### src/rtl/ip_tile_host_ctrl.sv
// ============================================================================
// ip_tile_host_ctrl : host-side initiator for the IP-tile CSR/data interface
// Optional watchdog: define IP_TILE_HOST_TIMEOUT_EN.       Revision: 1.0
// ============================================================================
`default_nettype none

module ip_tile_host_ctrl #(
  parameter int CSR_IN_WIDTH   = 16,
  parameter int CSR_OUT_WIDTH  = 16,
  parameter int REG_WIDTH      = 32,
  parameter int TIMEOUT_CYCLES = 1024
) (
  input  logic                     clk,
  input  logic                     arst_n,
  input  logic                     cmd_valid,
  output logic                     cmd_ready,
  input  logic [CSR_IN_WIDTH-1:0]  cmd_csr,
  input  logic [REG_WIDTH-1:0]     cmd_a,
  input  logic [REG_WIDTH-1:0]     cmd_b,
  output logic                     rsp_valid,
  input  logic                     rsp_ready,
  output logic [CSR_OUT_WIDTH-1:0] rsp_csr,
  output logic [REG_WIDTH-1:0]     rsp_c,
  output logic                     rsp_err,
  output logic                     busy,
  output logic [CSR_IN_WIDTH-1:0]  csr_in,
  input  logic                     csr_in_re,
  output logic [REG_WIDTH-1:0]     data_reg_a,
  output logic [REG_WIDTH-1:0]     data_reg_b,
  input  logic [CSR_OUT_WIDTH-1:0] csr_out,
  input  logic                     csr_out_we,
  input  logic [REG_WIDTH-1:0]     data_reg_c
);

  typedef enum logic [1:0] {
    S_IDLE     = 2'd0,
    S_ISSUE    = 2'd1,
    S_WAIT_OUT = 2'd2,
    S_RESP     = 2'd3
  } state_e;

  localparam logic [CSR_IN_WIDTH-1:0] C_GO_MASK = {1'b1, {(CSR_IN_WIDTH-1){1'b0}}};

  state_e                   state_q;
  logic [CSR_IN_WIDTH-1:0]  csr_in_q;
  logic [REG_WIDTH-1:0]     reg_a_q;
  logic [REG_WIDTH-1:0]     reg_b_q;
  logic [CSR_OUT_WIDTH-1:0] rsp_csr_q;
  logic [REG_WIDTH-1:0]     rsp_c_q;
  logic                     rsp_err_q;
  logic                     timeout_hit;

`ifdef IP_TILE_HOST_TIMEOUT_EN
  localparam int CNT_W = $clog2(TIMEOUT_CYCLES + 1);
  logic [CNT_W-1:0] cnt_q;

  // Counter sits at zero in IDLE, so it is clear on the first ISSUE cycle.
  always_ff @(posedge clk) begin
    if (!arst_n) begin
      cnt_q <= '0;
    end else if (state_q == S_ISSUE || state_q == S_WAIT_OUT) begin
      cnt_q <= cnt_q + 1'b1;
    end else begin
      cnt_q <= '0;
    end
  end

  assign timeout_hit = (cnt_q == CNT_W'(TIMEOUT_CYCLES - 1));
`else
  assign timeout_hit = 1'b0;
`endif

  always_ff @(posedge clk) begin
    if (!arst_n) begin
      state_q   <= S_IDLE;
      csr_in_q  <= '0;
      reg_a_q   <= '0;
      reg_b_q   <= '0;
      rsp_csr_q <= '0;
      rsp_c_q   <= '0;
      rsp_err_q <= 1'b0;
    end else begin
      case (state_q)
        S_IDLE: begin
          if (cmd_valid) begin
            csr_in_q <= cmd_csr | C_GO_MASK;
            reg_a_q  <= cmd_a;
            reg_b_q  <= cmd_b;
            state_q  <= S_ISSUE;
          end
        end
        S_ISSUE: begin
          // A tile strobe always beats a watchdog expiry in the same cycle.
          if (csr_in_re) begin
            csr_in_q <= '0;
            if (csr_out_we) begin
              rsp_csr_q <= csr_out;
              rsp_c_q   <= data_reg_c;
              rsp_err_q <= 1'b0;
              state_q   <= S_RESP;
            end else begin
              state_q <= S_WAIT_OUT;
            end
          end else if (timeout_hit) begin
            csr_in_q  <= '0;
            rsp_csr_q <= '0;
            rsp_c_q   <= '0;
            rsp_err_q <= 1'b1;
            state_q   <= S_RESP;
          end
        end
        S_WAIT_OUT: begin
          if (csr_out_we) begin
            rsp_csr_q <= csr_out;
            rsp_c_q   <= data_reg_c;
            rsp_err_q <= 1'b0;
            state_q   <= S_RESP;
          end else if (timeout_hit) begin
            csr_in_q  <= '0;
            rsp_csr_q <= '0;
            rsp_c_q   <= '0;
            rsp_err_q <= 1'b1;
            state_q   <= S_RESP;
          end
        end
        S_RESP: begin
          if (rsp_ready) begin
            reg_a_q   <= '0;
            reg_b_q   <= '0;
            rsp_err_q <= 1'b0;
            state_q   <= S_IDLE;
          end
        end
        default: state_q <= S_IDLE;
      endcase
    end
  end

  assign cmd_ready  = (state_q == S_IDLE) && arst_n;
  assign busy       = (state_q != S_IDLE);
  assign rsp_valid  = (state_q == S_RESP);
  assign rsp_csr    = rsp_csr_q;
  assign rsp_c      = rsp_c_q;
  assign rsp_err    = rsp_err_q;
  assign csr_in     = csr_in_q;
  assign data_reg_a = reg_a_q;
  assign data_reg_b = reg_b_q;

endmodule

`default_nettype wire

### config.mk
export PLATFORM = asap7
export DESIGN_NAME = ip_tile_host_ctrl
export DESIGN_NICKNAME = d
export VERILOG_FILES = /design/src/rtl/ip_tile_host_ctrl.sv
export SDC_FILE = /design/constraint.sdc
export NUM_CORES = 1
export LEC_CHECK = 0
export BUFFER_PORTS_ARGS = -buffer_cell BUFx2_ASAP7_75t_R
export CAP_MARGIN = 25
export CORE_MARGIN = 2.5
export CORE_UTILIZATION = 49
export CORNER = TC
export DETAILED_ROUTE_END_ITERATION = 8
export PLACE_DENSITY = 0.89
export SLEW_MARGIN = 20
export SYNTH_ARGS = -nofsm -noshare
export SYNTH_HDL_FRONTEND = slang
export SYNTH_SLANG_ARGS = --single-unit
export TNS_END_PERCENT = 30
### constraint.sdc
# times in ps, capacitances in fF
create_clock -name clk -period 270 [get_ports clk]
set_input_delay 54 -clock clk [delete_from_list [all_inputs] [get_ports clk]]
set_output_delay 54 -clock clk [all_outputs]
set_load 0.5 [all_outputs]
# Word level (Yosys, flattened, before mapping)
# Index checks and enable logic that the tools add are counted.
# Widths: inputs -> output; s select.
[totals]
ff_bits = 131
in_bits = 134
out_inout_bits = 132
word_cells = 50
[op_classes]
eq_ne = 7
n_mux = 24
reduce_logical = 12
[ops]
columns = ["op", "count"]
rows = [
  ["$pmux 32 s2", 3],
  ["$mux 32", 5],
  ["$mux 16", 4],
  ["$pmux 16 s2", 2],
  ["$reduce_and 3->1", 3],
  ["$mux 2", 4],
  ["$pmux 2 s4", 1],
  ["$reduce_bool 2->1", 4],
  ["$ne 2x2->1 const B", 3],
  ["$eq 2x2->1 const B", 2],
  ["$mux 1", 4],
  ["$reduce_and 4->1", 1],
  ["$pmux 1 s3", 1],
  ["$reduce_bool 3->1", 1],
  ["$eq 2x1->1 const B", 1],
  ["$logic_not 2->1", 1],
  ["$ne 2x1->1 const B", 1],
  ["$reduce_and 2->1", 1],
  ["$logic_and 1x1->1", 1],
]

# Depth between registers and ports, before layout
# Gate-level depths: netlist of run 1.
[depth]
depth_word = 3
mapped_depth = 7
mapped_depth_nobuf = 4

# Worst setup path before layout of run 1
# OpenSTA, ideal clock, no wires.
[synth_timing]
kind = "register to register"
start = "register state_q[0]"
end = "register rsp_c_q[26], in the netlist rsp_c[26]"
arrival_time_ps = 221.4
path_slack_ps = 28.5
path_stages_with_launch = 7
n_path_buf = 2
period_less_slack_ps = 241.5
path_cell_list = "DFFHQNx1 -> INVx1 -> AND4x2 -> BUFx3 -> BUFx4f -> OR3x1 -> OA211x2"
[synth_via]
elab_chain_len = 3
[synth_rtl]
columns = ["item", "line", "text"]
rows = [
  ["start: declaration", "44", "state_e state_q;"],
  ["start signal: assignment", "75", "state_q <= S_IDLE;"],
  ["start signal: assignment", "89", "state_q <= S_ISSUE;"],
  ["start signal: assignment", "100", "state_q <= S_RESP;"],
  ["$eq 2x1->1 or $eq 2x2->1 (tied branches)", "83", "case (state_q)"],
  ["$ne 2x2->1 (no line) or $reduce_bool 2->1 (tied branches)", "--", ""],
  ["$reduce_and 2->1 (no line)", "--", ""],
  ["end signal: assignment", "98", "rsp_c_q <= data_reg_c;"],
  ["end signal: assignment", "115", "rsp_c_q <= data_reg_c;"],
  ["end: declaration", "49", "logic [REG_WIDTH-1:0] rsp_c_q;"],
]
# Parallel ways exist; a longest one is shown, timed or not.
# A chain may end at the register's enable or synchronous reset.

# Worst setup path in the final report of run 1
[layout_timing]
start = "register state_q[0]"
end = "register reg_b_q[7], in the netlist data_reg_b[7]"
[layout_via]
elab_chain_len = 3
[layout_rtl]
columns = ["item", "line", "text"]
rows = [
  ["$eq 2x2->1 or $logic_not 2->1 (tied branches)", "83", ""],
  ["$ne 2x1->1 (no line) (tied with other cells)", "--", ""],
  ["$reduce_and 3->1 (no line)", "--", ""],
  ["end signal: assignment", "88", "reg_b_q <= cmd_b;"],
  ["end: declaration", "47", "logic [REG_WIDTH-1:0] reg_b_q;"],
]
# Parallel ways exist; a longest one is shown, timed or not.

==> results.py, run 1 <==
metrics = {
    "status": {
        "outcome": "finished with violations",
        "failed_checks": "negative setup slack",
    },
    "worst_hold_path": {
        "hold_path_end": "rsp_c[5]",
        "worstHoldStart": "data_reg_c[5]",
        "whs_path_depth": 2,
        "hold_path_class": "primary input to register",
    },
    "setup_path": {
        "r2r_start": "state_q[0]",
        "cp_common_cell": "BUFx12f",
        "cpMaxStageDelayCell": "DFFHQNx2",
        "critPathKind": "register to register",
        "critPathRequiredTime_ps": 337,
        "max_stage_delay_ps": 63,
        "reg2reg_to": "data_reg_b[7]",
        "critPathMaxFanout": 12,
        "reg2reg_depth": 9,
        "r2r_setup_slack_ps": -7,
        "endpoint_kind": "register",
        "cp_cell_sequence": "BUFx6f -> BUFx12f -> BUFx12f -> NAND3x2 -> OA31x2 -> BUFx6f -> BUFx12f -> AO32x1 -> AND2x2",
        "critPathLaunchType": "register",
        "crit_arrival_ps": 344,
    },
    "clock_network": {
        "htreeDepth": 4,
        "clk_latency_ps": 81,
        "cts_sinks": 130,
        "path_clk_slew_ps": 14,
        "clockBufferDepth": 2,
        "cts_root_buf": "BUFx4",
        "cts_tree": "done",
        "cts_made_buffers": 17,
    },
    "sta": {
        "finalCritPeriodShare": 1.026,
        "final.setup_skew_ps": 4.535,
        "fin_ws_ps": -7.066,
        "rsz0062_at_grt": "yes",
        "maxSlewHeadroom": 0.3665,
        "finalSetupViolCount": 73,
        "min_period_ps": 277.1,
        "worst_pin_slew_ps": 202.7,
        "tns_ps": -304.3,
        "hold-worst-slack_ps": 5.373,
        "hold_viol": 0,
        "drv_slew": 0,
        "max_freq_ghz": 3.609,
    },
    "global_routing": {
        "grt_pass1_wl_um": 3336,
        "grt_pass1_vias": 6056,
        "grt.overflow.total": 0,
        "grt_util_all_layers": 0.08695,
        "grt_max_degree": 116,
    },
    "pwr": {
        "power.leakage_nw": 111.2,
        "ir_worst_vdd_mv": 5.757,
        "clkPwrFrac": 0.409,
        "p_int_w": 0.001377,
        "p_per_area_nw_per_um2": 16240,
        "finalPower_w": 0.001785,
        "power.switching_w": 0.0004085,
        "seqPwrFrac": 0.376,
        "p_comb_frac": 0.215,
        "swShare": 0.2288,
    },
    "floorplan": {
        "pin_count": 266,
        "die_w_um": 17.65,
        "core_area_um2": 156.3,
        "start_util": 0.5020,
        "die_area_um2": 311.6,
        "row_count": 46,
        "die_h_um": 17.65,
    },
    "drt": {
        "routed_wirelength_um": 2410,
        "first_iter_violations": 328,
        "drt_pass1_iterations": 4,
        "drtAntennaViolNets": 0,
        "vias": 6850,
        "drcViolationCount": 0,
        "wl_per_cell_um": 2.372,
        "avgViaCountPerCell": 6.742,
    },
    "cells_and_area": {
        "n_antenna_cell": 0,
        "final_common_cell": "BUFx2",
        "layout.nets": 1046,
        "area_growth_pct": 40.15,
        "final_cell_mix": "305 x BUFx2, 131 x INVx1, 128 x DFFHQNx1",
        "drive_gt1_frac": 0.5541,
    },
    "logic_synthesis": {
        "syn_inst": 612,
        "syn-num-nets": 746,
        "ys_top_cells_by_area": "DFFHQNx1 48%, AO32x1 9.5%, AND2x2 9.1%",
        "ys_ff_latch": 130,
        "syn_area_per_cell_um2": 0.1282,
        "ys_seq_area_frac": 0.4833,
        "synth_xor_area_frac": 0,
        "netlist-cell-type-count": 26,
        "synth_top_cell_by_area": "DFFHQNx1",
        "synth_simple_gate_area_frac": 0.1835,
        "ys_warn_count": 1,
        "synth_fa_ha_area_frac": 0,
        "synth_top_area_frac": 0.4833,
        "synth_comb_area_leader": "compound AO/OA/AOI/OAI gates",
        "synth_compound_area_frac": 0.1929,
        "synth_area_um2": 78.44,
    },
    "place": {
        "place.gp.congestion": 0.5681,
        "dp_hpwl_um": 1693,
        "port_buffers": 263,
    },
    "job": {
        "drv_cap": 0,
    },
}
## layer usage
layer,GRT usage,share of wire,wire length (um)
M2,0.1603,0.31,758
M3,0.1444,0.40,953
M7,0,0,0
M6,0,0,0
M5,0.05016,0.089,214
M4,0.08030,0.20,483
## synthesized netlist by cell type (all sizes together)
master  count
AND3        2
INV       132
NAND2       3
OA31        1
AO33        1
NAND3       1
NOR2        2
AO21       18
OA211      49
AND4       17
AO32       64
AND2       82
BUF        58
OR3        51
DFFHQN    130
TIELO       1
## worst max path at each step
stage,startpoint,to,slack (ps),cells after the start
finish,state_q[0],data_reg_b[7],-7,9
floorplan,state_q[0],rsp_c[26],28,6
CTS,state_q[0],cmd_ready,-9,4
global placement,state_q[1],rsp_c[25],16,4
detailed placement,state_q[1],rsp_c[30],15,4
global route,state_q[0],data_reg_b[7],-13,9
## state kept, by name, indices dropped and copies added (netlist names)
| name | cells |
|---|---|
| state_q | 2 |
| data_reg_a | 32 |
| csr_in | 16 |
| data_reg_b | 32 |
| rsp_c | 32 |
| rsp_csr | 16 |
## worst max-delay path, delay by kind of cell, from the launching register on
family          cells  cell delay (ps)
buf+inv             5              102
flops               1               63
compound gates      2               63
simple gates        2               30
## what timing repair did
item | CTS | global route
setup buffers | 9 | 0
resized for setup | 27 | 10
pin swaps | 20 | 33
hold buffers | 0 | 44
hold endpoints to repair | 0 | 44
endpoints found under the setup margin | 3 | 108
cloned | 7 | 0
## cell type report
type	instances	area, um^2
fillers	720	46.34
flip-flops and latches	130	37.94
multi-input cells	291	29.66
repair buffers	339	27.19
clock buffers	30	6.517
inverters	132	5.832
well taps	92	2.683
clock inverters	1	0.07290
tie cells	1	0.04374
## per-stage QoR
stage	cell area, um^2	setup slack, ps	instances	util
3_3_place_gp	97.31	16.29	926	0.6227
6_report	109.9	-7.066	1016	0.7035
5_1_grt	109.9	-13.35	1016	0.7035
4_1_cts	106.2	-8.812	973	0.6793
2_1_floorplan	78.44	28.48	612	-
3_5_place_dp	97.31	14.68	926	0.6227
## power groups by stage
stage	Clock (W)	Combinational (W)	Sequential, W
3_3_place_gp	0	0.000335	0.000687
3_5_place_dp	0	0.000337	0.000688
6_report	0.000730	0.000384	0.000670
4_1_cts	0.000735	0.000367	0.000670
5_1_grt	0.000756	0.000404	0.000671
2_1_floorplan	0	0.000237	0.000685
## cell families (layout without fill, tap and decap cells)
family,Yosys count,in the layout
buffers and inverters,190,502
AND/OR/NAND/NOR,158,158
AO/OA/AOI/OAI,133,133
flip-flops,130,130
other,1,1
No activity file was read; power rests on OpenSTA's default activity.
==> run 2, diff against run 1 <==
--- a/config.mk
+++ b/config.mk
@@ -5,12 +5,13 @@
 export SDC_FILE = /design/constraint.sdc
 export NUM_CORES = 1
 export LEC_CHECK = 0
-export BUFFER_PORTS_ARGS = -buffer_cell BUFx2_ASAP7_75t_R
+export ABC_AREA = 1
 export CAP_MARGIN = 25
 export CORE_MARGIN = 2.5
-export CORE_UTILIZATION = 49
+export CORE_UTILIZATION = 64
 export CORNER = TC
 export DETAILED_ROUTE_END_ITERATION = 8
+export DONT_BUFFER_PORTS = 1
 export PLACE_DENSITY = 0.89
 export SLEW_MARGIN = 20
 export SYNTH_ARGS = -nofsm -noshare
==> results.py, run 2 <==
metrics = {
    "status": {
        "outcome": "finished with violations",
        "failed_checks": "negative setup slack",
    },
    "cells_and_area": {
        "fin_util": 0.7896,
        "n_antenna_cell": 0,
        "final_cell_mix": "210 x INVx1, 173 x BUFx2, 131 x AOI21x1",
        "layout.nets": 1127,
        "final_common_cell": "INVx1",
        "drive_gt1_frac": 0.2607,
        "regArea_um2": 37.94,
        "fin_cells": 1097,
        "area_growth_pct": 19.67,
        "multi_input_area_um2": 49.78,
        "n_fill_cell": 598,
    },
    "pwr": {
        "ir_worst_vdd_mv": 8.244,
        "p_per_area_nw_per_um2": 21680,
        "power.leakage_nw": 106.3,
    },
    "drt": {
        "drt_pass1_iterations": 4,
        "avgViaCountPerCell": 7.318,
        "vias": 8028,
        "wl_per_cell_um": 2.597,
        "wl_m3_um": 1384,
        "drtAntennaViolNets": 0,
        "wl_m4_um": 416,
        "wl_m2_um": 768,
        "first_iter_violations": 189,
        "routed_wirelength_um": 2849,
        "drcViolationCount": 0,
    },
    "clock_network": {
        "cts_made_buffers": 17,
        "clk_latency_ps": 82,
        "htreeDepth": 4,
        "path_clk_slew_ps": 14,
        "clockBufferDepth": 2,
        "cts_tree": "done",
        "cts_root_buf": "BUFx4",
        "cts_sinks": 130,
    },
    "floorplan": {
        "pin_count": 266,
        "core_area_um2": 156.9,
        "die_h_um": 17.72,
        "die_area_um2": 314.0,
        "row_count": 46,
        "start_util": 0.6598,
        "die_w_um": 17.72,
    },
    "setup_path": {
        "endpoint_kind": "register",
        "critPathLaunchType": "register",
        "critPathMaxFanout": 48,
        "critPathRequiredTime_ps": 343,
        "crit_arrival_ps": 347,
        "critPathKind": "register to register",
        "reg2reg_depth": 7,
    },
    "global_routing": {
        "grt_max_degree": 65,
        "grt_pass1_vias": 7510,
        "grt_pass1_wl_um": 4247,
        "grt.overflow.total": 0,
        "grt_util_all_layers": 0.1061,
    },
    "logic_synthesis": {
        "synth_top_cell_by_area": "DFFHQNx1",
        "ys_ff_latch": 130,
        "synth_top_area_frac": 0.3661,
        "synth_most_common_cell": "INVx1",
        "synthFlopType": "DFFHQNx1",
        "synth_common_cells": "212 x INVx1, 131 x AOI21x1, 130 x DFFHQNx1, 130 x OAI21x1, 74 x AND4x1",
        "syn-num-nets": 974,
        "async_flop_share": 0,
        "netlist-cell-type-count": 23,
        "ys_top_cells_by_area": "DFFHQNx1 37%, AOI21x1 15%, OAI21x1 15%",
        "syn_area_per_cell_um2": 0.1233,
        "synth_area_um2": 103.5,
        "ys_warn_count": 1,
        "syn_inst": 840,
        "ys_seq_area_frac": 0.3661,
    },
    "sta": {
        "maxSlewHeadroom": 0.5533,
        "rsz0062_at_grt": "yes",
        "finalSetupViolCount": 11,
        "final.setup_skew_ps": 4.830,
        "drv_slew": 0,
        "worst_pin_slew_ps": 142.9,
        "finalCritPeriodShare": 1.017,
        "hold_viol": 0,
        "fin_ws_ps": -4.510,
        "max_freq_ghz": 3.643,
        "min_period_ps": 274.5,
    },
    "place": {
        "port_buffers": 0,
        "placed_cells": 888,
        "dp_hpwl_um": 1999,
        "place.gp.congestion": 0.5488,
    },
    "worst_hold_path": {
        "whs_path_depth": 2,
        "hold_path_class": "primary input to register",
    },
    "job": {
        "drv_cap": 0,
    },
}
[run 2: changes by cell type after synthesis, sizes merged, moves of 3 or more]
cell / delta
AND2: -82
AND4: +57
AO21: -16
AO32: -64
AOI21: +131
BUF: +22
INV: +80
NAND2: +3
NAND3: +54
NOR2: +7
OA21: +6
OA211: -49
OAI21: +130
OR3: -50
[run 2: cell type report]
class,count,share of cell area
Multi-Input combinational cell,417,0.4017
Inverter,212,0.07542
Clock buffer,29,0.05095
Timing Repair Buffer,214,0.1426
Tie cell,1,0.0003530
Clock inverter,2,0.001177
Tap cell,92,0.02165
Sequential cell,130,0.3062
[run 2: worst max-delay path, stage by stage, from the launching register on]
cell and delay (ps):
DFFHQNx2 69, BUFx3 27, BUFx3 17, XOR2x2 38
NAND2x1 13, BUFx12 35, OAI21x1 28, AOI21x1 15
[run 2: final timing paths]
kind                               startpoint       endpoint  slack [ps]
worst max register to register     state_q[0]    rsp_csr[11]          -5
worst min register to register  data_reg_b[1]  data_reg_b[1]          65
worst min-delay path                   arst_n  data_reg_a[9]           2
worst max-delay path               state_q[0]    rsp_csr[11]          -5
[run 2: timing repair]
item                                    CTS  global route
endpoints found under the setup margin    2            55
hold buffers                            152            19
setup buffers                             7             0
pin swaps                                 1             0
endpoints found under the hold margin   127            19
gates resized for setup                   2             4
[run 2: logic make-up after synthesis]
group / share of synthesized area
buf+inv: 0.1533
compound gates: 0.3016
simple gates: 0.1754
flops: 0.3661
xor+xnor: 0.003098
other cells: 0.0004224
[run 2: per-layer routing]
metal	part of all wire	GRT usage	up-vias
M1	-	-	3016
M2	0.27	0.1818	4100
M3	0.49	0.2113	696
M4	0.15	0.06271	216
M5	0.098	0.06561	0
M6	0	0	0
M7	0	0	-
[run 2: metrics by stage]
step	area, um^2	TNS [ps]	setup WS [ps]	hold slack (ps)	power (W)
floorplan	103.5	0	22.67	62.14	0.001789
global placement	104.2	0	20.53	66.04	0.001865
detailed placement	104.2	0	14.55	66.24	0.001891
CTS	122.4	-6.054	-3.252	0.01180	0.002676
global route	123.9	-55.22	-10.04	0.05886	0.002765
finish	123.9	-12.34	-4.510	1.878	0.002687
[run 2: power breakdown]
part	internal [W]	switching, W	leakage (nW)	total, W
clock network	0.000491	0.000231	9.69	0.000722
registers	0.000816	0.0000397	29.1	0.000856
logic	0.000355	0.000754	67.6	0.00111
total	0.00166	0.00102	106	0.00269
